The PDK used here is IHP SG13G2 with a modified .lib file: the timing, capacitance and power values were changed, while the .lef, .gds and wire RC files are unchanged. All results below are for the modified .lib, and differ from what the original PDK gives.

[config.mk]
export PLATFORM = ihp-sg13g2
export DESIGN_NAME = mem_port_arbiter
export DESIGN_NICKNAME = d
export VERILOG_FILES = /design/src/rtl/arb_pkg.sv /design/src/rtl/mem_lat_timer.sv /design/src/rtl/mem_port_arbiter.sv
export SDC_FILE = /design/constraint.sdc
export NUM_CORES = 1
export LEC_CHECK = 0
export ABC_AREA = 1
export BUFFER_PORTS_ARGS = -buffer_cell sg13g2_buf_2
export CAP_MARGIN = 10
export CORE_ASPECT_RATIO = 2
export CORE_MARGIN = 18
export CORE_UTILIZATION = 40
export CTS_CLUSTER_DIAMETER = 40
export CTS_CLUSTER_SIZE = 4
export DETAILED_ROUTE_END_ITERATION = 16
export LIB_FILES = /design/modified/sg13g2_stdcell_typ_1p20V_25C.lib
export MAX_ROUTING_LAYER = Metal4
export PLACE_DENSITY = 0.65
export REMOVE_ABC_BUFFERS = 1
export SLEW_MARGIN = 20
export SYNTH_ARGS = -nofsm -noshare
export SYNTH_HDL_FRONTEND = slang
export SYNTH_HIERARCHICAL = 1
export SYNTH_SLANG_ARGS = --single-unit
[constraint.sdc]
create_clock -name clk_i -period 2.05 [get_ports clk_i]
set_clock_uncertainty 0.1 [all_clocks]
set_input_delay 0.1025 -clock clk_i [delete_from_list [all_inputs] [get_ports clk_i]]
set_output_delay 0.1025 -clock clk_i [all_outputs]
set_load 0.01 [all_outputs]
[src/rtl/arb_pkg.sv]
// arb_pkg: shared state/owner encodings and default widths for the memory port arbiter.
package arb_pkg;
    localparam int ARB_ADDR_W     = 32;
    localparam int ARB_DATA_W     = 32;
    localparam int ARB_MEM_LAT    = 2;
    localparam int ARB_STARVE_MAX = 4;
    localparam int ARB_CNT_W      = 4;
    localparam logic [1:0] ARB_IDLE = 2'd0;
    localparam logic [1:0] ARB_BUSY = 2'd1;
    localparam logic [1:0] ARB_RESP = 2'd2;
    localparam logic OWN_IF = 1'b0;
    localparam logic OWN_DM = 1'b1;
    function automatic logic [31:0] sat_inc32(input logic [31:0] v);
        return (&v) ? v : v + 32'd1;
    endfunction
endpackage

[src/rtl/mem_lat_timer.sv]
// mem_lat_timer: loadable down-counter with a zero flag and synchronous reset.
module mem_lat_timer
    import arb_pkg::*;
#(
    parameter int W = ARB_CNT_W
) (
    input  logic         clk_i,
    input  logic         rst_i,
    input  logic         load_i,
    input  logic [W-1:0] val_i,
    output logic         zero_o
);
    logic [W-1:0] cnt;
    always_ff @(posedge clk_i) begin
        if (rst_i) cnt <= '0;
        else if (load_i) cnt <= val_i;
        else if (cnt != '0) cnt <= cnt - W'(1);
    end
    assign zero_o = cnt == '0;
endmodule

[src/rtl/mem_port_arbiter.sv]
// mem_port_arbiter: IF/DM arbiter for a single-ported multi-cycle memory with starvation guard.
// Optional grant/stall performance counters are enabled by defining ARB_PERF_CNT_EN.
module mem_port_arbiter
    import arb_pkg::*;
#(
    parameter int ADDR_W     = ARB_ADDR_W,
    parameter int DATA_W     = ARB_DATA_W,
    parameter int MEM_LAT    = ARB_MEM_LAT,
    parameter int STARVE_MAX = ARB_STARVE_MAX
) (
    input  logic              clk_i,
    input  logic              rst_i,
    input  logic              start_i,
    input  logic              if_req_i,
    input  logic [ADDR_W-1:0] if_addr_i,
    output logic [DATA_W-1:0] if_data_o,
    output logic              if_ready_o,
    input  logic              dm_req_i,
    input  logic              dm_we_i,
    input  logic [ADDR_W-1:0] dm_addr_i,
    input  logic [DATA_W-1:0] dm_wdata_i,
    output logic [DATA_W-1:0] dm_rdata_o,
    output logic              dm_ready_o,
    output logic              mem_en_o,
    output logic              mem_we_o,
    output logic [ADDR_W-1:0] mem_addr_o,
    output logic [DATA_W-1:0] mem_wdata_o,
    input  logic [DATA_W-1:0] mem_rdata_i,
    output logic              stall_o
`ifdef ARB_PERF_CNT_EN
    ,
    output logic [31:0]       if_grant_cnt_o,
    output logic [31:0]       dm_grant_cnt_o,
    output logic [31:0]       stall_cnt_o
`endif
);
    localparam int SW = $clog2(STARVE_MAX + 1);
    logic [1:0]        state;
    logic              owner;
    logic              we_q;
    logic [ADDR_W-1:0] addr_q;
    logic [DATA_W-1:0] wdata_q;
    logic [DATA_W-1:0] if_data_q;
    logic [DATA_W-1:0] dm_data_q;
    logic [SW-1:0]     starve;
    logic              zero;
    logic              grant;
    logic              pick_if;
    assign grant   = state == ARB_IDLE && start_i && (if_req_i || dm_req_i);
    // DM normally wins; IF is forced through once it has lost STARVE_MAX times in a row
    assign pick_if = if_req_i && (!dm_req_i || starve == SW'(STARVE_MAX));
    mem_lat_timer #(.W(ARB_CNT_W)) u_timer (
        .clk_i  (clk_i),
        .rst_i  (rst_i),
        .load_i (grant),
        .val_i  (ARB_CNT_W'(MEM_LAT - 1)),
        .zero_o (zero)
    );
    always_ff @(posedge clk_i) begin
        if (rst_i) begin
            state     <= ARB_IDLE;
            owner     <= OWN_IF;
            we_q      <= 1'b0;
            addr_q    <= '0;
            wdata_q   <= '0;
            if_data_q <= '0;
            dm_data_q <= '0;
            starve    <= '0;
        end else if (grant) begin
            state   <= ARB_BUSY;
            owner   <= pick_if ? OWN_IF : OWN_DM;
            we_q    <= !pick_if && dm_we_i;
            addr_q  <= pick_if ? if_addr_i : dm_addr_i;
            wdata_q <= pick_if ? '0 : dm_wdata_i;
            starve  <= pick_if ? '0 : (if_req_i && starve != SW'(STARVE_MAX)) ? starve + SW'(1) : starve;
        end else if (state == ARB_BUSY && zero) begin
            state <= ARB_RESP;
            if (!we_q && owner == OWN_IF) if_data_q <= mem_rdata_i;
            if (!we_q && owner == OWN_DM) dm_data_q <= mem_rdata_i;
        end else if (state != ARB_BUSY) begin
            state <= ARB_IDLE;
        end
    end
    assign mem_en_o    = state == ARB_BUSY;
    assign mem_we_o    = mem_en_o && we_q;
    assign mem_addr_o  = addr_q;
    assign mem_wdata_o = wdata_q;
    assign if_ready_o  = state == ARB_RESP && owner == OWN_IF;
    assign dm_ready_o  = state == ARB_RESP && owner == OWN_DM;
    assign if_data_o   = if_data_q;
    assign dm_rdata_o  = dm_data_q;
    assign stall_o     = (if_req_i && !if_ready_o) || (dm_req_i && !dm_ready_o);
`ifdef ARB_PERF_CNT_EN
    always_ff @(posedge clk_i) begin
        if (rst_i) begin
            if_grant_cnt_o <= '0;
            dm_grant_cnt_o <= '0;
            stall_cnt_o    <= '0;
        end else begin
            if (grant && pick_if) if_grant_cnt_o <= sat_inc32(if_grant_cnt_o);
            if (grant && !pick_if) dm_grant_cnt_o <= sat_inc32(dm_grant_cnt_o);
            if (stall_o) stall_cnt_o <= sat_inc32(stall_cnt_o);
        end
    end
`endif
endmodule
[ihp-sg13g2_excerpts/config.mk]
# From ihp-sg13g2/config.mk (excerpt)
# A value set with ?= is a default, which the design's own settings replace.
export DONT_USE_CELLS += \
sg13g2_lgcp_1 \
sg13g2_sighold \
sg13g2_slgcp_1 \
sg13g2_dfrbp_2
export CORE_MARGIN ?= 17.5
export PLACE_DENSITY ?= 0.65
export MIN_ROUTING_LAYER    ?= Metal2
export MAX_ROUTING_LAYER    ?= Metal5
[ihp-sg13g2_excerpts/tech.lef]
# From ihp-sg13g2/lef/sg13g2_tech.lef (excerpt)
LAYER Metal2
  TYPE ROUTING ;
  DIRECTION VERTICAL ;
  PITCH 0.48 ;
  WIDTH 0.20 ;
END Metal2
LAYER Metal3
  TYPE ROUTING ;
  DIRECTION HORIZONTAL ;
  PITCH 0.42 ;
  WIDTH 0.20 ;
END Metal3
LAYER Metal4
  TYPE ROUTING ;
  DIRECTION VERTICAL ;
  PITCH 0.48 ;
  WIDTH 0.20 ;
END Metal4
LAYER Metal5
  TYPE ROUTING ;
  DIRECTION HORIZONTAL ;
  PITCH 0.42 ;
  WIDTH 0.20 ;
END Metal5
# From ihp-sg13g2/lef/sg13g2_stdcell.lef (excerpt)
SITE CoreSite
  CLASS CORE ;
  SIZE 0.48 BY 3.78 ;
END CoreSite
[ihp-sg13g2_excerpts/setRC.tcl]
# From ihp-sg13g2/setRC.tcl (excerpt)
# kohm/um and pF/um, for estimates until the routed wires are extracted.
set_layer_rc -layer Metal2 -resistance 2.53519E-03 -capacitance 1.69121E-04
set_layer_rc -layer Metal3 -resistance 1.54329E-03 -capacitance 1.82832E-04
set_layer_rc -layer Metal4 -resistance 6.31424E-04 -capacitance 1.66454E-04
set_layer_rc -layer Metal5 -resistance 6.84051E-04 -capacitance 8.57431E-05
set_wire_rc -signal -resistance 2.07259E-03 -capacitance 1.73072E-04
set_wire_rc -clock -resistance 2.48603E-03 -capacitance 1.44812E-04
[ihp-sg13g2_excerpts/modified/cells.lib]
/* modified .lib (not the original values) */
/* Excerpt of the modified library that the flow read. Cells: for some kinds of gate, the type with
   the most instances after synthesis of run 1. Some cells of the worst setup path after synthesis
   of run 1 are included. Delay tables are given for some arcs of that path, cut to the rows and
   columns near its slews and loads. Where several tables fit an arc's edges, the slowest sets its
   delay; tables that set no delay on this path are left out. Further tables are examples, with
   their first few index points only. Everything else is left out. */
/* /design/modified/sg13g2_stdcell_typ_1p20V_25C.lib (modified) */
library (sg13g2_stdcell_typ_1p20V_25C) {
  delay_model : table_lookup;
  capacitive_load_unit (1,pf);
  leakage_power_unit : "1pW";
  time_unit : "1ns";
  voltage_unit : "1V";
  input_threshold_pct_fall : 50;
  input_threshold_pct_rise : 50;
  nom_voltage : 1.2;
  output_threshold_pct_fall : 50;
  output_threshold_pct_rise : 50;
  slew_lower_threshold_pct_fall : 20;
  slew_lower_threshold_pct_rise : 20;
  slew_upper_threshold_pct_fall : 80;
  slew_upper_threshold_pct_rise : 80;
  power_lut_template (POWER_7x7ds1) {
    variable_1 : input_transition_time;
    variable_2 : total_output_net_capacitance;
  }
  lu_table_template (TIMING_DELAY_7x7ds1) {
    variable_1 : input_net_transition;
    variable_2 : total_output_net_capacitance;
  }
  power_lut_template (passive_POWER_7x1ds1) {
    variable_1 : input_transition_time;
  }
  cell (sg13g2_a21oi_2) {
    area : 14.5152;
    cell_leakage_power : 295.34;
    pin (Y) {
      direction : "output";
      function : "!((A1*A2)+B1)";
      max_capacitance : 0.6;
      timing () {
        related_pin : "B1";
        timing_sense : negative_unate;
        timing_type : combinational;
        when : "(A1 * !A2)";
        cell_rise (TIMING_DELAY_7x7ds1) {
          index_1 ("0.0186, 0.0966");
          index_2 ("0.001, 0.0468");
          values ( \
            "0.0651227, 0.287061", \
            "0.107008, 0.344143" \
          );
        }
      }
      internal_power () {
        related_pin : "B1";
        rise_power (POWER_7x7ds1) {
          index_1 ("0.0186, 0.0966, 0.174");
          index_2 ("0.001, 0.0468, 0.078");
          values ( \
            "0.00690408, 0.0084924, 0.00836294", \
            "0.00688274, 0.00780539, 0.00772312", \
            "0.00761162, 0.00742482, 0.00765376" \
          );
        }
      }
    }
    pin (A1) {
      direction : "input";
      capacitance : 0.00494108;
      rise_capacitance : 0.00489439;
      fall_capacitance : 0.00498777;
    }
    pin (A2) {
      direction : "input";
      capacitance : 0.00516824;
      rise_capacitance : 0.00524566;
      fall_capacitance : 0.00509082;
    }
    pin (B1) {
      direction : "input";
      capacitance : 0.00479409;
      rise_capacitance : 0.0049144;
      fall_capacitance : 0.00467378;
    }
  }
  cell (sg13g2_buf_8) {
    area : 23.5872;
    cell_leakage_power : 1129.08;
    pin (X) {
      direction : "output";
      function : "A";
      max_capacitance : 2.4;
      timing () {
        related_pin : "A";
        timing_sense : positive_unate;
        timing_type : combinational;
        cell_rise (TIMING_DELAY_7x7ds1) {
          index_1 ("0.0186, 0.0966");
          index_2 ("0.001, 0.1872");
          values ( \
            "0.0575465, 0.132572", \
            "0.0964889, 0.172726" \
          );
        }
      }
    }
    pin (A) {
      direction : "input";
      capacitance : 0.00899407;
      rise_capacitance : 0.00914429;
      fall_capacitance : 0.00884386;
    }
  }
  cell (sg13g2_dfrbpq_1) {
    area : 48.9888;
    cell_leakage_power : 510.516;
    pin (Q) {
      direction : "output";
      function : "IQ";
      max_capacitance : 0.3;
      timing () {
        related_pin : "CLK";
        timing_sense : non_unate;
        timing_type : rising_edge;
        cell_fall (TIMING_DELAY_7x7ds1) {
          index_1 ("0.0186, 0.0966");
          index_2 ("0.001, 0.0234, 0.039");
          values ( \
            "0.299313, 0.405689, 0.472838", \
            "0.372274, 0.478895, 0.54631" \
          );
        }
      }
    }
    pin (CLK) {
      direction : "input";
      capacitance : 0.00218805;
      rise_capacitance : 0.00234579;
      fall_capacitance : 0.00200402;
      internal_power () {
        rise_power (passive_POWER_7x1ds1) {
          index_1 ("0.0186, 0.0966");
          values ( \
            "0.0198842, 0.0191889" \
          );
        }
      }
    }
    pin (D) {
      direction : "input";
      capacitance : 0.0011215;
      rise_capacitance : 0.00111353;
      fall_capacitance : 0.00112948;
    }
    pin (RESET_B) {
      direction : "input";
      capacitance : 0.00401846;
      rise_capacitance : 0.00402631;
      fall_capacitance : 0.00401192;
    }
    ff (IQ,IQN) {
      clear : "RESET_B'";
      clocked_on : "CLK";
      next_state : "D";
    }
  }
  cell (sg13g2_inv_1) {
    area : 5.4432;
    cell_leakage_power : 85.6844;
    pin (Y) {
      direction : "output";
      function : "!(A)";
      max_capacitance : 0.3;
      timing () {
        related_pin : "A";
        timing_sense : negative_unate;
        timing_type : combinational;
        cell_rise (TIMING_DELAY_7x7ds1) {
          index_1 ("0.0186, 0.0966");
          index_2 ("0.001, 0.0234");
          values ( \
            "0.0292019, 0.120554", \
            "0.0565634, 0.180878" \
          );
        }
      }
    }
    pin (A) {
      direction : "input";
      capacitance : 0.00240866;
      rise_capacitance : 0.00245213;
      fall_capacitance : 0.0023652;
    }
  }
  cell (sg13g2_nand2_1) {
    area : 7.2576;
    cell_leakage_power : 104.807;
    pin (Y) {
      direction : "output";
      function : "!(A*B)";
      max_capacitance : 0.3;
    }
    pin (A) {
      direction : "input";
      capacitance : 0.00288593;
      rise_capacitance : 0.00292764;
      fall_capacitance : 0.00284422;
    }
    pin (B) {
      direction : "input";
      capacitance : 0.00297812;
      rise_capacitance : 0.00309603;
      fall_capacitance : 0.0028602;
    }
  }
  cell (sg13g2_nand2_2) {
    area : 10.8864;
    pin (Y) {
      direction : "output";
      function : "!(A*B)";
      max_capacitance : 0.6;
      timing () {
        related_pin : "A";
        timing_sense : negative_unate;
        timing_type : combinational;
        cell_fall (TIMING_DELAY_7x7ds1) {
          index_1 ("0.0966, 0.174, 0.3294");
          index_2 ("0.001, 0.0468");
          values ( \
            "0.0793226, 0.276913", \
            "0.0985488, 0.335524", \
            "0.124427, 0.42774" \
          );
        }
      }
    }
    pin (A) {
      direction : "input";
      capacitance : 0.00559162;
      rise_capacitance : 0.00568422;
      fall_capacitance : 0.00549903;
    }
    pin (B) {
      direction : "input";
      capacitance : 0.00571313;
      rise_capacitance : 0.00595231;
      fall_capacitance : 0.00547395;
    }
  }
  cell (sg13g2_nor2_2) {
    area : 10.8864;
    pin (Y) {
      direction : "output";
      function : "!(A+B)";
      max_capacitance : 0.3;
      timing () {
        related_pin : "B";
        timing_sense : negative_unate;
        timing_type : combinational;
        cell_rise (TIMING_DELAY_7x7ds1) {
          index_1 ("0.0966, 0.174, 0.3294");
          index_2 ("0.001, 0.0234");
          values ( \
            "0.0670604, 0.173215", \
            "0.0807898, 0.210097", \
            "0.0998301, 0.266496" \
          );
        }
      }
    }
    pin (A) {
      direction : "input";
      capacitance : 0.00568725;
      rise_capacitance : 0.00564245;
      fall_capacitance : 0.00573206;
    }
    pin (B) {
      direction : "input";
      capacitance : 0.00549223;
      rise_capacitance : 0.0056361;
      fall_capacitance : 0.00534836;
    }
  }
  cell (sg13g2_nor2b_1) {
    area : 9.072;
    cell_leakage_power : 213.623;
    pin (Y) {
      direction : "output";
      function : "!(A+!B_N)";
      max_capacitance : 0.3;
    }
    pin (A) {
      direction : "input";
      capacitance : 0.00286501;
      rise_capacitance : 0.00293743;
      fall_capacitance : 0.00279259;
    }
    pin (B_N) {
      direction : "input";
      capacitance : 0.00222061;
      rise_capacitance : 0.00225021;
      fall_capacitance : 0.00219103;
    }
  }
  cell (sg13g2_o21ai_1) {
    area : 9.072;
    cell_leakage_power : 163.366;
    pin (Y) {
      direction : "output";
      function : "!((A1+A2)*B1)";
      max_capacitance : 0.3;
      timing () {
        related_pin : "A2";
        timing_sense : negative_unate;
        timing_type : combinational;
        cell_fall (TIMING_DELAY_7x7ds1) {
          index_1 ("0.0186, 0.0966, 0.174");
          index_2 ("0.001, 0.0234");
          values ( \
            "0.0412885, 0.140357", \
            "0.0656939, 0.177178", \
            "0.0790349, 0.207535" \
          );
        }
      }
      internal_power () {
        related_pin : "B1";
        rise_power (POWER_7x7ds1) {
          index_1 ("0.0186, 0.0966, 0.174");
          index_2 ("0.001, 0.0234");
          values ( \
            "0.00293444, 0.0038243", \
            "0.00266869, 0.00341533", \
            "0.00292561, 0.00316469" \
          );
        }
      }
    }
    pin (A1) {
      direction : "input";
      capacitance : 0.0030344;
      rise_capacitance : 0.00311776;
      fall_capacitance : 0.00295103;
    }
    pin (A2) {
      direction : "input";
      capacitance : 0.00300654;
      rise_capacitance : 0.00317479;
      fall_capacitance : 0.00283829;
    }
    pin (B1) {
      direction : "input";
      capacitance : 0.00288867;
      rise_capacitance : 0.00296966;
      fall_capacitance : 0.00280768;
    }
  }
  cell (sg13g2_tiehi) {
    area : 7.2576;
    cell_leakage_power : 92.3251;
    pin (L_HI) {
      direction : "output";
      function : "1";
    }
  }
  cell (sg13g2_xor2_1) {
    area : 14.5152;
    cell_leakage_power : 373.33;
    pin (X) {
      direction : "output";
      function : "(A^B)";
      max_capacitance : 0.3;
      timing () {
        related_pin : "A";
        timing_sense : non_unate;
        timing_type : combinational;
        cell_rise (TIMING_DELAY_7x7ds1) {
          index_1 ("0.0186, 0.0966");
          index_2 ("0.001, 0.0234, 0.039");
          values ( \
            "0.0833912, 0.270747, 0.399067", \
            "0.124022, 0.317749, 0.446486" \
          );
        }
      }
    }
    pin (A) {
      direction : "input";
      capacitance : 0.00649216;
      rise_capacitance : 0.00656942;
      fall_capacitance : 0.00641487;
    }
    pin (B) {
      direction : "input";
      capacitance : 0.00580324;
      rise_capacitance : 0.00589495;
      fall_capacitance : 0.00571153;
    }
  }
}
Results with the modified .lib:
-- Word level (Yosys, flattened, before mapping)
Cells that the tools add are included.
- register bits: 139
- bits of input ports: 134
- output and inout port bits: 133
- word-level logic and storage cells: 62
- add/sub/neg operators: 2
- eq/ne operators: 5
- mux-type cells: 10
- bitwise operators: 2
- reduce and logical (&&, ||, !) cells: 32
- operator list (operator ; number):
    two-way mux 32 bit ; 2
    logical AND 1 bit ; 13
    two-way mux 3 bit ; 2
    AND reduction 3 bit ; 2
    nonzero test 2 bit ; 3
    logical NOT 1 bit ; 5
    logical NOT 4 bit ; 1
    two-way mux 1 bit ; 4
    two-way mux 2 bit ; 2
    nonzero test 4 bit ; 1
    subtractor 4 x 1 -> 4 bit, second input constant ; 1
    adder 3 x 1 -> 3 bit, second input constant ; 1
    == test 3 bit, second input constant ; 1
    logical OR 1 bit ; 3
    inequality test 3 bit, second input constant ; 1
    nonzero test 3 bit ; 1
    == test 2 x 1 -> 1 bit, second input constant ; 1
    == test 2 bit, second input constant ; 1
    logical NOT 2 bit ; 1
    inequality test 2 x 1 -> 1 bit, second input constant ; 1
    NOT 1 bit ; 2
    AND reduction 2 bit ; 1
    OR reduction 2 bit ; 1

-- Depth between registers and ports, before layout
Gate-level depths: netlist of run 1.
- depth in word-level cells: 5
- gate-level depth with buffers: 10

-- Hierarchy
Netlist of run 1, hierarchy kept.
- modules (own cells, without submodules) (module ; instances ; cells each ; area an instance (um2)):
    mem_port_arbiter ; 1 ; 743 ; 12426.8
    mem_lat_timer ; 1 ; 31 ; 422.8

-- Least setup slack after synthesis of run 1
No wires, ideal clock.
- kind: register -> register
- from: register u_timer.cnt[1]
- to: register dm_data_q[10], in the netlist dm_rdata_o[10]
- data arrival time: 1.337 ns
- required time: 1.699 ns
- setup slack: 0.361 ns
- cell stages (with the launch flop): 10
- buffers on the path: 2
- clock period less this slack: 1.689 ns
- path through: dfrbpq_1 nor3_2 nand2_2 inv_1 nand2_2 nor2_2 buf_8 buf_8 o21ai_1 a21oi_2
- cells in the longest elaborated chain, start to end: 3
- ends and longest elaborated chain (item ; RTL line ; text):
    start: declaration ; mem_lat_timer.sv:13 ; logic [W-1:0] cnt;
    start signal: assignment ; mem_lat_timer.sv:16 ; else if (load_i) cnt <= val_i;
    start signal: assignment ; mem_lat_timer.sv:17 ; else if (cnt != '0) cnt <= cnt - W'(1);
    logical NOT 4 bit ; mem_lat_timer.sv:19 ; assign zero_o = cnt == '0;
    named net zero ; mem_port_arbiter.sv:46 ; logic zero;
    logical AND 1 bit ; mem_port_arbiter.sv:76 ; end else if (state == ARB_BUSY && zero) begin
    AND reduction 3 bit (no source line) ; n/a ;
    end signal: assignment ; mem_port_arbiter.sv:79 ; if (!we_q && owner == OWN_DM) dm_data_q <= mem_rdata_i;
    end: declaration ; mem_port_arbiter.sv:44 ; logic [DATA_W-1:0] dm_data_q;
The timed path passes the listed nets, and every way through them passes these cells.
A chain may end at the register's enable or synchronous reset.

-- Final worst setup path of run 1
- from: register u_timer.cnt[1]
- to: register if_data_q[0], in the netlist if_data_o[0]
- cells in the longest elaborated chain, start to end: 3
- ends and longest elaborated chain (item ; RTL line ; text):
    logical NOT 4 bit ; mem_lat_timer.sv:19 ;
    named net zero ; mem_port_arbiter.sv:46 ;
    logical AND 1 bit ; mem_port_arbiter.sv:76 ;
    AND reduction 3 bit (no source line) ; n/a ;
    end signal: assignment ; mem_port_arbiter.sv:78 ; if (!we_q && owner == OWN_IF) if_data_q <= mem_rdata_i;
    end: declaration ; mem_port_arbiter.sv:43 ; logic [DATA_W-1:0] if_data_q;
The timed path passes the listed nets, and every way through them passes these cells.

-- Use of the excerpt's cells after synthesis of run 1
- instances and area (library cell ; number ; total area (um2)):
    inv_1 ; 141 ; 767.5
    dfrbpq_1 ; 139 ; 6809.4
    o21ai_1 ; 139 ; 1261.0
    nor2b_1 ; 91 ; 825.6
    a21oi_2 ; 82 ; 1190.2
    nand2_1 ; 27 ; 196.0
    buf_8 ; 18 ; 424.6
    nor2_2 ; 5 ; 54.4
    nand2_2 ; 4 ; 43.5
    xor2_1 ; 2 ; 29.0
    tiehi ; 2 ; 14.5
    other types (15) ; 124 ; 1233.8
    total ; 774 ; 12849.6

-- Worst setup path after synthesis of run 1, arc by arc
No wires, ideal clock.
- kind: register -> register
- clock arrival at the launching flip-flop: 0.0000 ns
- arcs (library cell ; timing arc ; transitions ; slew at the input (ns) ; load (pF) ; cell delay (ns) ; arrival at the output (ns)):
    dfrbpq_1 ; CLK->Q ; rise->fall ; 0.0000 ; 0.0151 ; 0.3490 ; 0.3490
    nor3_2 ; A->Y ; fall->rise ; 0.1067 ; 0.0086 ; 0.1708 ; 0.5198
    nand2_2 ; A->Y ; rise->fall ; 0.1346 ; 0.0080 ; 0.1219 ; 0.6417
    inv_1 ; A->Y ; fall->rise ; 0.0906 ; 0.0082 ; 0.0937 ; 0.7354
    nand2_2 ; B->Y ; rise->fall ; 0.0772 ; 0.0135 ; 0.1327 ; 0.8681
    nor2_2 ; B->Y ; fall->rise ; 0.1143 ; 0.0091 ; 0.1107 ; 0.9788
    buf_8 ; A->X ; rise->rise ; 0.0925 ; 0.0676 ; 0.1217 ; 1.1005
    buf_8 ; A->X ; rise->rise ; 0.0506 ; 0.0318 ; 0.0860 ; 1.1865
    o21ai_1 ; A2->Y ; rise->fall ; 0.0315 ; 0.0047 ; 0.0619 ; 1.2484
    a21oi_2 ; B1->Y ; fall->rise ; 0.0620 ; 0.0011 ; 0.0890 ; 1.3374
- data arrival time: 1.3374 ns
- required time: 1.6988 ns
- setup slack: 0.3614 ns

Results with the modified .lib:
==> results of run 1 <==
[power breakdown]
group          total, mW  switching, mW  internal [mW]
combinational       1.15          0.504          0.650
sequential          7.24         0.0781           7.16
clock               3.58          0.943           2.63
[worst max path at each step]
stage                   start         endpoint  slack, ns  depth (start not counted)
2_1_floorplan           rst_i  mem_wdata_o[13]      -1.16                          3
3_3_place_gp         state[1]  mem_wdata_o[22]       0.06                          6
3_5_place_dp   u_timer/cnt[1]   dm_rdata_o[12]       0.03                          9
4_1_cts        u_timer/cnt[1]   dm_rdata_o[24]       0.02                          9
5_1_grt              state[1]   mem_wdata_o[6]     -0.006                          6
6_report       u_timer/cnt[1]     if_data_o[0]       0.11                         10
[per-layer routing]
| metal | wire length [µm] | vias to the layer above | GRT usage |
|---|---|---|---|
| Metal1 | - | 3664 | - |
| Metal2 | 16700 | 2999 | 0.223 |
| Metal3 | 15100 | 93 | 0.152 |
| Metal4 | 620 | 0 | 0 |
| Metal5 | 0 | - | - |
[stage by stage]
step,util,std cells
detailed placement,0.513,1215
CTS,0.626,1396
finish,0.628,1400
floorplan,-,862
global route,0.628,1400
global placement,0.513,1215
[area by class of cell]
| class | count | area, µm² | share of cell area |
|---|---|---|---|
| Multi-Input combinational cell | 437 | 4350 | 0.220 |
| Timing Repair Buffer | 478 | 5210 | 0.263 |
| Clock buffer | 60 | 1580 | 0.0800 |
| Tie cell | 143 | 1040 | 0.0524 |
| Sequential cell | 139 | 6810 | 0.344 |
| Inverter | 143 | 798 | 0.0403 |
[logic make-up (layout without fill, tap and decap cells)]
group	Yosys count	after routing
AO/OA/AOI/OAI	241	241
XOR/XNOR	3	3
buffers and inverters	195	681
flip-flops	139	139
other	3	143
AND/OR/NAND/NOR	193	193
[cells in the mapped netlist (2+ instances only)]
master	count
nand2_1	27
dfrbpq_1	139
buf_2	12
nand3_1	14
inv_1	141
nor2b_2	3
nor3_1	2
buf_8	18
tiehi	2
xor2_1	2
a21oi_1	20
buf_16	4
a21oi_2	82
buf_1	13
buf_4	5
nand2_2	4
o21ai_1	139
nor2_2	5
nor2b_1	91
nor3_2	2
nor2_1	44
[state kept, by name, indices dropped and copies added (netlist names)]
signal	flops
starve	3
u_timer/cnt	4
mem_wdata_o	32
state	2
mem_addr_o	32
dm_rdata_o	32
if_data_o	32
owner	1
we_q	1
[critical path: stages (launching register included)]
cell	delay [ns]
dfrbpq_2	0.37
nor3_2	0.18
nand2_2	0.15
inv_2	0.07
nand2_2	0.12
buf_1	0.11
nor2b_2	0.08
buf_8	0.11
buf_1	0.15
o21ai_1	0.11
a21oi_1	0.12
[repair_timing]
| item | in CTS | in global routing |
|---|---|---|
| hold endpoints to repair | 127 | 0 |
| resized for setup | 0 | 10 |
| setup buffers | 0 | 4 |
| hold buffers | 121 | 0 |
| setup endpoints to repair | 0 | 61 |
==> results.sh, run 1 <==
export IMPL_cts_buffers=49
export IMPL_drt_first_iter_violations=300
export IMPL_layout_commonest_cell="buf_2"
export IMPL_fin_area_um2=19800
export IMPL_power_mw=12.0
export IMPL_r2r_end="if_data_o[0]"
export IMPL_reg2reg_slack_ns=0.11
export IMPL_slew_viol_final=0
export IMPL_drv_fanout=1
export IMPL_hold_ws_ns=0.0116
export IMPL_critPathKind="flop to flop"
export IMPL_final_nets=1525
export IMPL_worstSetupEndpointType="flop"
export IMPL_place_area_um2=16200
export IMPL_slew_limit_headroom=0.862
export IMPL_clk_pin_slew_worst_paths_ns=0.02
export IMPL_io_pins=267
export IMPL_cts_sinks=139
export IMPL_max_slew_worst_pin_slew_ns=0.345
export IMPL_maxCapViolCount=0
export IMPL_fmax_mhz=516
export IMPL_antenna_cells=0
export IMPL_finalWirelength_um=32500
export IMPL_io_buffers=266
export IMPL_power_density_nw_per_um2=605
export IMPL_start_util=0.408
export IMPL_outcome="complete, but fails checks"
export IMPL_post_drt_wl_per_cell_um=23.2
export IMPL_grt_pass1_vias=7211
export IMPL_vias=6756
export IMPL_netlist_top_cells_area="dfrbpq_1 53%, o21ai_1 9.8%, a21oi_2 9.3%"
export IMPL_coreArea_um2=31500
export IMPL_die_w_um=163
export IMPL_gp_congestion=0.706
export IMPL_cp_data_arrival_time_ns=1.96
export IMPL_dieArea_um2=47100
export IMPL_rsz0062_at_grt="true"
export IMPL_yosys_cell_types_count=26
export IMPL_clockBufferDepth=3
export IMPL_mostFrequentLayoutCells="271 x buf_2, 140 x inv_1, 140 x tiehi"
export IMPL_h_tree_depth=5
export IMPL_synth_warnings=4
export IMPL_overflow=0
export IMPL_fin_setup_tns_ns=0
export IMPL_synth_comb_area_leader="compound AO/OA/AOI/OAI gates"
export IMPL_reg2reg_depth=10
export IMPL_die_h_um=289
export IMPL_firstDrtPassIters=4
export IMPL_ir_worst_vdd_v=0.00711
export IMPL_critPathRequiredTime_ns=2.07
export IMPL_grt_pass1_wl_um=49300
export IMPL_path_max_fanout=8
export IMPL_ys_seq_area_frac=0.530
export IMPL_synth_top_area_cell="dfrbpq_1"
export IMPL_ys_flop_type="dfrbpq_1"
export IMPL_synth_top_area_frac=0.530
export IMPL_layout_setup_ws_ns=0.111
export IMPL_critPathLaunchType="flop"
export IMPL_setup_viol=0
export IMPL_min_period_over_period=0.946
export IMPL_rr_startpoint="u_timer/cnt[1]"
export IMPL_hp_class="input port to flop"
export IMPL_drc=0
export IMPL_synthesis_instances=774
export IMPL_synthSimpleGateAreaFrac=0.129
export IMPL_ys_seq_elements=139
export IMPL_dpl_hpwl_um=24000
export IMPL_hold_path_end="mem_addr_o[8]"
export IMPL_leakagePower_nw=1400
export IMPL_synth_compound_area_share=0.205
export IMPL_synthMuxAreaShare=0
export IMPL_std_cell_rows=66
export IMPL_grt_usage=0.127
export IMPL_cts_tree="built"
export IMPL_ctsRootBufferMaster="buf_8"
export IMPL_clk_latency_ns=0.39
export IMPL_post_route_min_period_ns=1.94
export IMPL_holdCritStartpoint="if_addr_i[8]"
export IMPL_fill_cells=1577
export IMPL_antenna_found_initial=0
export IMPL_viasPerCell=4.83
export IMPL_synthXorXnorAreaFrac=0.00339
export IMPL_synth_area_um2=12800
export IMPL_hold_viol=0
export IMPL_violations="max-fanout violations"
export IMPL_avgSynthCellArea_um2=16.6
export IMPL_tapCellCount=0
export IMPL_grt_max_degree=17
export IMPL_hold_depth=4
export IMPL_syn_to_final_growth_pct=54.0
export IMPL_drive_above_1_share=0.312
export IMPL_place_ws_ns=0.0282
export IMPL_drtAntennaViolNets=0
(Power assumes the default switching activity.)
==> run 2, diff against run 1 <==
Settings changed: PLACE_DENSITY 0.65 to 0.66, SYNTH_HIERARCHICAL 1 to not set.
Clock period 2.05 ns to 2.15 ns, I/O delays scaled along.
Results with the modified .lib:
==> results.sh, run 2 <==
export IMPL_r2r_end="mem_addr_o[26]"
export IMPL_drt_first_iter_violations=324
export IMPL_grt_max_degree=17
export IMPL_layout_commonest_cell="buf_2"
export IMPL_clk_latency_ns=0.38
export IMPL_post_route_min_period_ns=2.02
export IMPL_overflow=0
export IMPL_critPathKind="flop to flop"
export IMPL_crit_start="starve[2]"
export IMPL_multi_input_comb_area_um2=3830
export IMPL_yosys_cell_types_count=20
export IMPL_syn_to_final_growth_pct=61.0
export IMPL_synth_top_area_cell="dfrbpq_1"
export IMPL_metal2_usage=0.227
export IMPL_io_pins=267
export IMPL_die_h_um=279
export IMPL_cts_tree="built"
export IMPL_drtAntennaViolNets=0
export IMPL_start_util=0.404
export IMPL_drive_above_1_share=0.276
export IMPL_tapCellCount=0
export IMPL_synthTopCellsByCount="171 x o21ai_1, 139 x dfrbpq_1, 111 x inv_1"
export IMPL_power_density_nw_per_um2=599
export IMPL_critPathRequiredTime_ns=2.15
export IMPL_violations="max-fanout violations"
export IMPL_ys_seq_elements=139
export IMPL_cts_buffers=49
export IMPL_slew_limit_headroom=0.861
export IMPL_dpl_hpwl_um=23800
export IMPL_max_slew_worst_pin_slew_ns=0.348
export IMPL_firstDrtPassIters=4
export IMPL_synth_warnings=1
export IMPL_fill_cells=1415
export IMPL_h_tree_depth=5
export IMPL_grt_busiest_layer="Metal2"
export IMPL_min_period_over_period=0.942
export IMPL_ctsRootBufferMaster="buf_8"
export IMPL_io_buffers=266
export IMPL_avgSynthCellArea_um2=16.0
export IMPL_path_max_fanout=8
export IMPL_fmax_mhz=494
export IMPL_grt_pass1_vias=7290
export IMPL_grt_pass1_wl_um=51700
export IMPL_slew_viol_final=0
export IMPL_fin_cells=1359
export IMPL_rsz0062_at_grt="false"
export IMPL_drc=0
export IMPL_gp_congestion=0.738
export IMPL_rr_startpoint="starve[2]"
export IMPL_final_nets=1484
export IMPL_post_drt_wl_per_cell_um=25.1
export IMPL_outcome="complete, but fails checks"
export IMPL_reg2reg_depth=9
export IMPL_fin_setup_tns_ns=0
export IMPL_grt_usage=0.145
export IMPL_seqCellArea_um2=6810
export IMPL_cp_data_arrival_time_ns=2.03
export IMPL_maxCapViolCount=0
export IMPL_finalWirelength_um=34200
export IMPL_synthesis_instances=738
export IMPL_hp_class="input port to flop"
export IMPL_antenna_cells=0
export IMPL_viasPerCell=4.93
export IMPL_ir_worst_vdd_v=0.00697
export IMPL_post_synth_top_count_cell="o21ai_1"
export IMPL_synth_area_um2=11800
export IMPL_cts_sinks=139
export IMPL_clockBufferDepth=3
export IMPL_coreArea_um2=29300
export IMPL_setup_viol=0
export IMPL_netlist_top_cells_area="dfrbpq_1 58%, o21ai_1 13%, nor2_1 6.7%"
export IMPL_critPathLaunchType="flop"
export IMPL_hold_viol=0
export IMPL_drv_fanout=1
export IMPL_dieArea_um2=43900
export IMPL_vias=6694
export IMPL_worstSetupEndpointType="flop"
export IMPL_std_cell_rows=64
export IMPL_use_metal4=0.0102
export IMPL_antenna_found_initial=0
export IMPL_synth_top_area_frac=0.577
export IMPL_ys_seq_area_frac=0.577
export IMPL_leakagePower_nw=1240
export IMPL_setup_worst_path_end="mem_addr_o[26]"
export IMPL_ys_flop_type="dfrbpq_1"
export IMPL_grt_use_metal3=0.186
export IMPL_mostFrequentLayoutCells="280 x buf_2, 171 x o21ai_1, 139 x tiehi"
export IMPL_reg2reg_slack_ns=0.13
export IMPL_dp_cells=1168
export IMPL_power_mw=11.4
export IMPL_die_w_um=158
export IMPL_clk_pin_slew_worst_paths_ns=0.03
[run 2: cell count changes after synthesis, moves of 10 or more]
cell and delta:
a21oi_2 -82, nor2_1 +65, nor3_1 +35, o21ai_1 +32, inv_1 -30, nor2_2 +26
nor2b_1 -21, nand2_1 -20, a21oi_1 -18, buf_8 -15, nand3_1 -13, buf_4 +10
[run 2: worst max-delay path, cell delays in order (launching register included)]
cell,delay [ns]
dfrbpq_2,0.37
inv_1,0.07
nor3_1,0.12
nor2b_1,0.13
nor2_2,0.13
buf_1,0.20
buf_1,0.19
buf_1,0.17
o21ai_1,0.12
o21ai_1,0.14
[run 2: metrics by stage]
| step | hold slack (ns) | utilization | setup slack, ns | cell area (µm²) |
|---|---|---|---|---|
| final | 0.145 | 0.650 | 0.125 | 19000 |
| after global routing | 0.122 | 0.650 | 0.0279 | 19000 |
| after CTS | 0.102 | 0.649 | 0.0462 | 19000 |
| after detailed placement | 0.240 | 0.522 | 0.0685 | 15300 |
| after global placement | 0.236 | 0.522 | 0.152 | 15300 |
| after floorplan | 0.167 | - | -1.77 | 12300 |
[run 2: layout make-up]
type | count | share of cell area
clock buffers | 60 | 0.0833
flip-flops and latches | 139 | 0.358
tie cells | 139 | 0.0531
multi-input cells | 434 | 0.201
inverters | 116 | 0.0339
repair buffers | 471 | 0.270
[run 2: cell families (layout without fill, tap and decap cells)]
logic type	count (synthesis)	count (layout)	synth area share
AND/OR/NAND/NOR	257	257	0.186
buffers and inverters	164	647	0.0994
flip-flops	139	139	0.577
AO/OA/AOI/OAI	173	173	0.133
other	1	139	0.000615
XOR/XNOR	4	4	0.00492
[run 2: worst min path at each step]
| stage | start | end | slack, ns | cells after the start |
|---|---|---|---|---|
| after floorplan | dm_wdata_i[0] | mem_wdata_o[0] | 0.17 | 2 |
| after global placement | dm_wdata_i[19] | mem_wdata_o[19] | 0.24 | 3 |
| after detailed placement | dm_wdata_i[8] | mem_wdata_o[8] | 0.24 | 3 |
| after CTS | dm_req_i | starve[0] | 0.10 | 4 |
| after global routing | dm_req_i | starve[0] | 0.12 | 4 |
| final | dm_req_i | starve[0] | 0.14 | 4 |
[run 2: power by group]
| part | switching (mW) | total (mW) | internal [mW] |
|---|---|---|---|
| combinational | 0.470 | 1.04 | 0.569 |
| sequential | 0.0859 | 6.94 | 6.85 |
| clock | 0.905 | 3.42 | 2.51 |
| total | 1.46 | 11.4 | 9.93 |
[run 2: timing repair]
action	CTS	global route
endpoints found under the setup margin	0	53
hold buffers	130	0
endpoints found under the hold margin	130	0
setup buffers	0	1
resized for setup	0	8
[run 2: per-layer routing]
metal	up-vias	routed length [µm]
Metal4	0	1310
Metal1	3525	-
Metal3	146	17300
Metal5	-	0
Metal2	3023	15500
==> run 3, diff against run 2 <==
Settings changed: PLACE_DENSITY 0.66 to 0.77, RECOVER_POWER set to 100.
Results with the modified .lib:
==> results.sh, run 3 (synthesized netlist as in run 2, its figures left out) <==
export IMPL_outcome="complete, but fails checks"
export IMPL_violations="max-fanout violations"
export IMPL_drive_above_1_share=0.177
export IMPL_dieArea_um2=43900
export IMPL_drc=0
export IMPL_metal2_usage=0.266
export IMPL_power_density_nw_per_um2=606
export IMPL_leakagePower_nw=1250
export IMPL_worstSetupEndpointType="flop"
export IMPL_start_util=0.404
export IMPL_crit_chain="inv_1 > nor3_1 > nor2b_1 > nor2_2 > buf_2 > buf_1 > o21ai_1 > o21ai_1 > dlygate4sd3_1"
export IMPL_cpMostUsedCell="o21ai_1"
export IMPL_drv_fanout=1
export IMPL_syn_to_final_growth_pct=59.5
export IMPL_place_area_um2=15300
export IMPL_die_h_um=279
export IMPL_post_route_min_period_ns=2.10
export IMPL_wl_metal4_um=2180
export IMPL_maxCapViolCount=0
export IMPL_mostFrequentLayoutCells="210 x buf_1, 171 x o21ai_1, 147 x buf_2"
export IMPL_p_int_mw=9.89
export IMPL_antenna_found_initial=0
export IMPL_slew_viol_final=0
export IMPL_crit_slowest_cell="dlygate4sd3_1"
export IMPL_std_cell_rows=64
export IMPL_clockBufferDepth=3
export IMPL_clk_pin_slew_worst_paths_ns=0.03
export IMPL_antenna_cells=0
export IMPL_path_max_fanout=7
export IMPL_clk_latency_ns=0.39
export IMPL_fmax_mhz=476
export IMPL_viasPerCell=5.26
export IMPL_ctsRootBufferMaster="buf_8"
export IMPL_p_comb_frac=0.090
export IMPL_drt_first_iter_violations=456
export IMPL_h_tree_depth=5
export IMPL_route_metal3_wl_um=17700
export IMPL_firstDrtPassIters=4
export IMPL_min_period_over_period=0.978
export IMPL_layout_commonest_cell="buf_1"
export IMPL_rsz0062_at_grt="true"
export IMPL_cts_buffers=49
export IMPL_die_w_um=158
export IMPL_grt_pass1_wl_um=55200
export IMPL_post_drt_wl_per_cell_um=27.4
export IMPL_vias=7191
export IMPL_sw_frac_of_total=0.133
export IMPL_switching_power_mw=1.52
export IMPL_crit_family="buffers and inverters"
export IMPL_final_nets=1492
export IMPL_critPathRequiredTime_ns=2.20
export IMPL_use_metal4=0.0102
export IMPL_setup_viol=0
export IMPL_overflow=0
export IMPL_tapCellCount=0
export IMPL_coreArea_um2=29300
export IMPL_grt_max_degree=17
export IMPL_clkPwrFrac=0.302
export IMPL_fin_area_um2=18800
export IMPL_critPathLaunchType="flop"
export IMPL_grt_pass1_vias=7376
export IMPL_io_buffers=266
export IMPL_max_slew_worst_pin_slew_ns=0.280
export IMPL_finalWirelength_um=37500
export IMPL_post_route_util=0.644
export IMPL_hold_viol=0
export IMPL_slew_limit_headroom=0.888
export IMPL_io_pins=267
export IMPL_cts_tree="built"
export IMPL_grt_busiest_layer="Metal2"
export IMPL_crit_buf_inv=4
export IMPL_hp_class="input port to flop"
export IMPL_gp_congestion=0.722
export IMPL_grt_use_metal3=0.184
export IMPL_drtAntennaViolNets=0
export IMPL_dpl_hpwl_um=22800
export IMPL_fin_setup_tns_ns=0
export IMPL_slowest_delay_ns=0.43
export IMPL_wl_metal2_um=17600
export IMPL_hold_ws_ns=0.135
export IMPL_cp_data_arrival_time_ns=2.15
export IMPL_grt_usage=0.156
export IMPL_ir_worst_vdd_v=0.00803
export IMPL_critPathKind="flop to flop"
export IMPL_seq_power_share=0.608
export IMPL_cts_sinks=139
## run 3: worst paths after layout
kind / to / startpoint / depth (start not counted) / slack [ns]
max: mem_addr_o[25] / starve[2] / 9 / 0.05
max reg2reg: mem_addr_o[25] / starve[2] / 9 / 0.05
min reg2reg: u_timer.cnt[3] / u_timer.cnt[3] / 2 / 0.44
min: starve[0] / dm_req_i / 4 / 0.14
## run 3: metrics by stage
step                      power, mW  setup slack, ns  instances
after global routing           11.7          -0.0393       1367
final                          11.4           0.0473       1367
after global placement         7.79            0.203       1170
after detailed placement       7.81            0.116       1170
after floorplan                7.38            -1.77        828
after CTS                      11.4           0.0231       1360
## run 3: cell type report
type	count	area, µm²
Timing Repair Buffer	479	4940
Clock buffer	60	1580
Fill cell	1422	10400
Tie cell	139	1010
Sequential cell	139	6810
Inverter	116	642
Multi-Input combinational cell	434	3840
## run 3: power by group through the flow
stage / Combinational [mW] / Clock (mW) / Sequential [mW]
finish: 1.02 / 3.45 / 6.94
global route: 1.10 / 3.61 / 6.95
CTS: 1.00 / 3.45 / 6.93
detailed placement: 0.830 / 0 / 6.98
global placement: 0.813 / 0 / 6.97
floorplan: 0.384 / 0 / 7.00
## run 3: metal layers
layer   vias up  part of all wire
Metal2     3326              0.47
Metal1     3538                 -
Metal5        -                 0
Metal4        0             0.058
Metal3      327              0.47
## run 3: worst register-to-register path, stage delays in order (launching register included)
cell	delay [ns]
dfrbpq_1	0.38
inv_1	0.08
nor3_1	0.12
nor2b_1	0.14
nor2_2	0.13
buf_2	0.15
buf_1	0.14
o21ai_1	0.08
o21ai_1	0.13
dlygate4sd3_1	0.43
## run 3: what timing repair did
action	CTS	global route
endpoints found under the setup margin	0	60
hold endpoints to repair	130	0
hold buffers	130	0
setup buffers	0	7
resized for setup	0	10
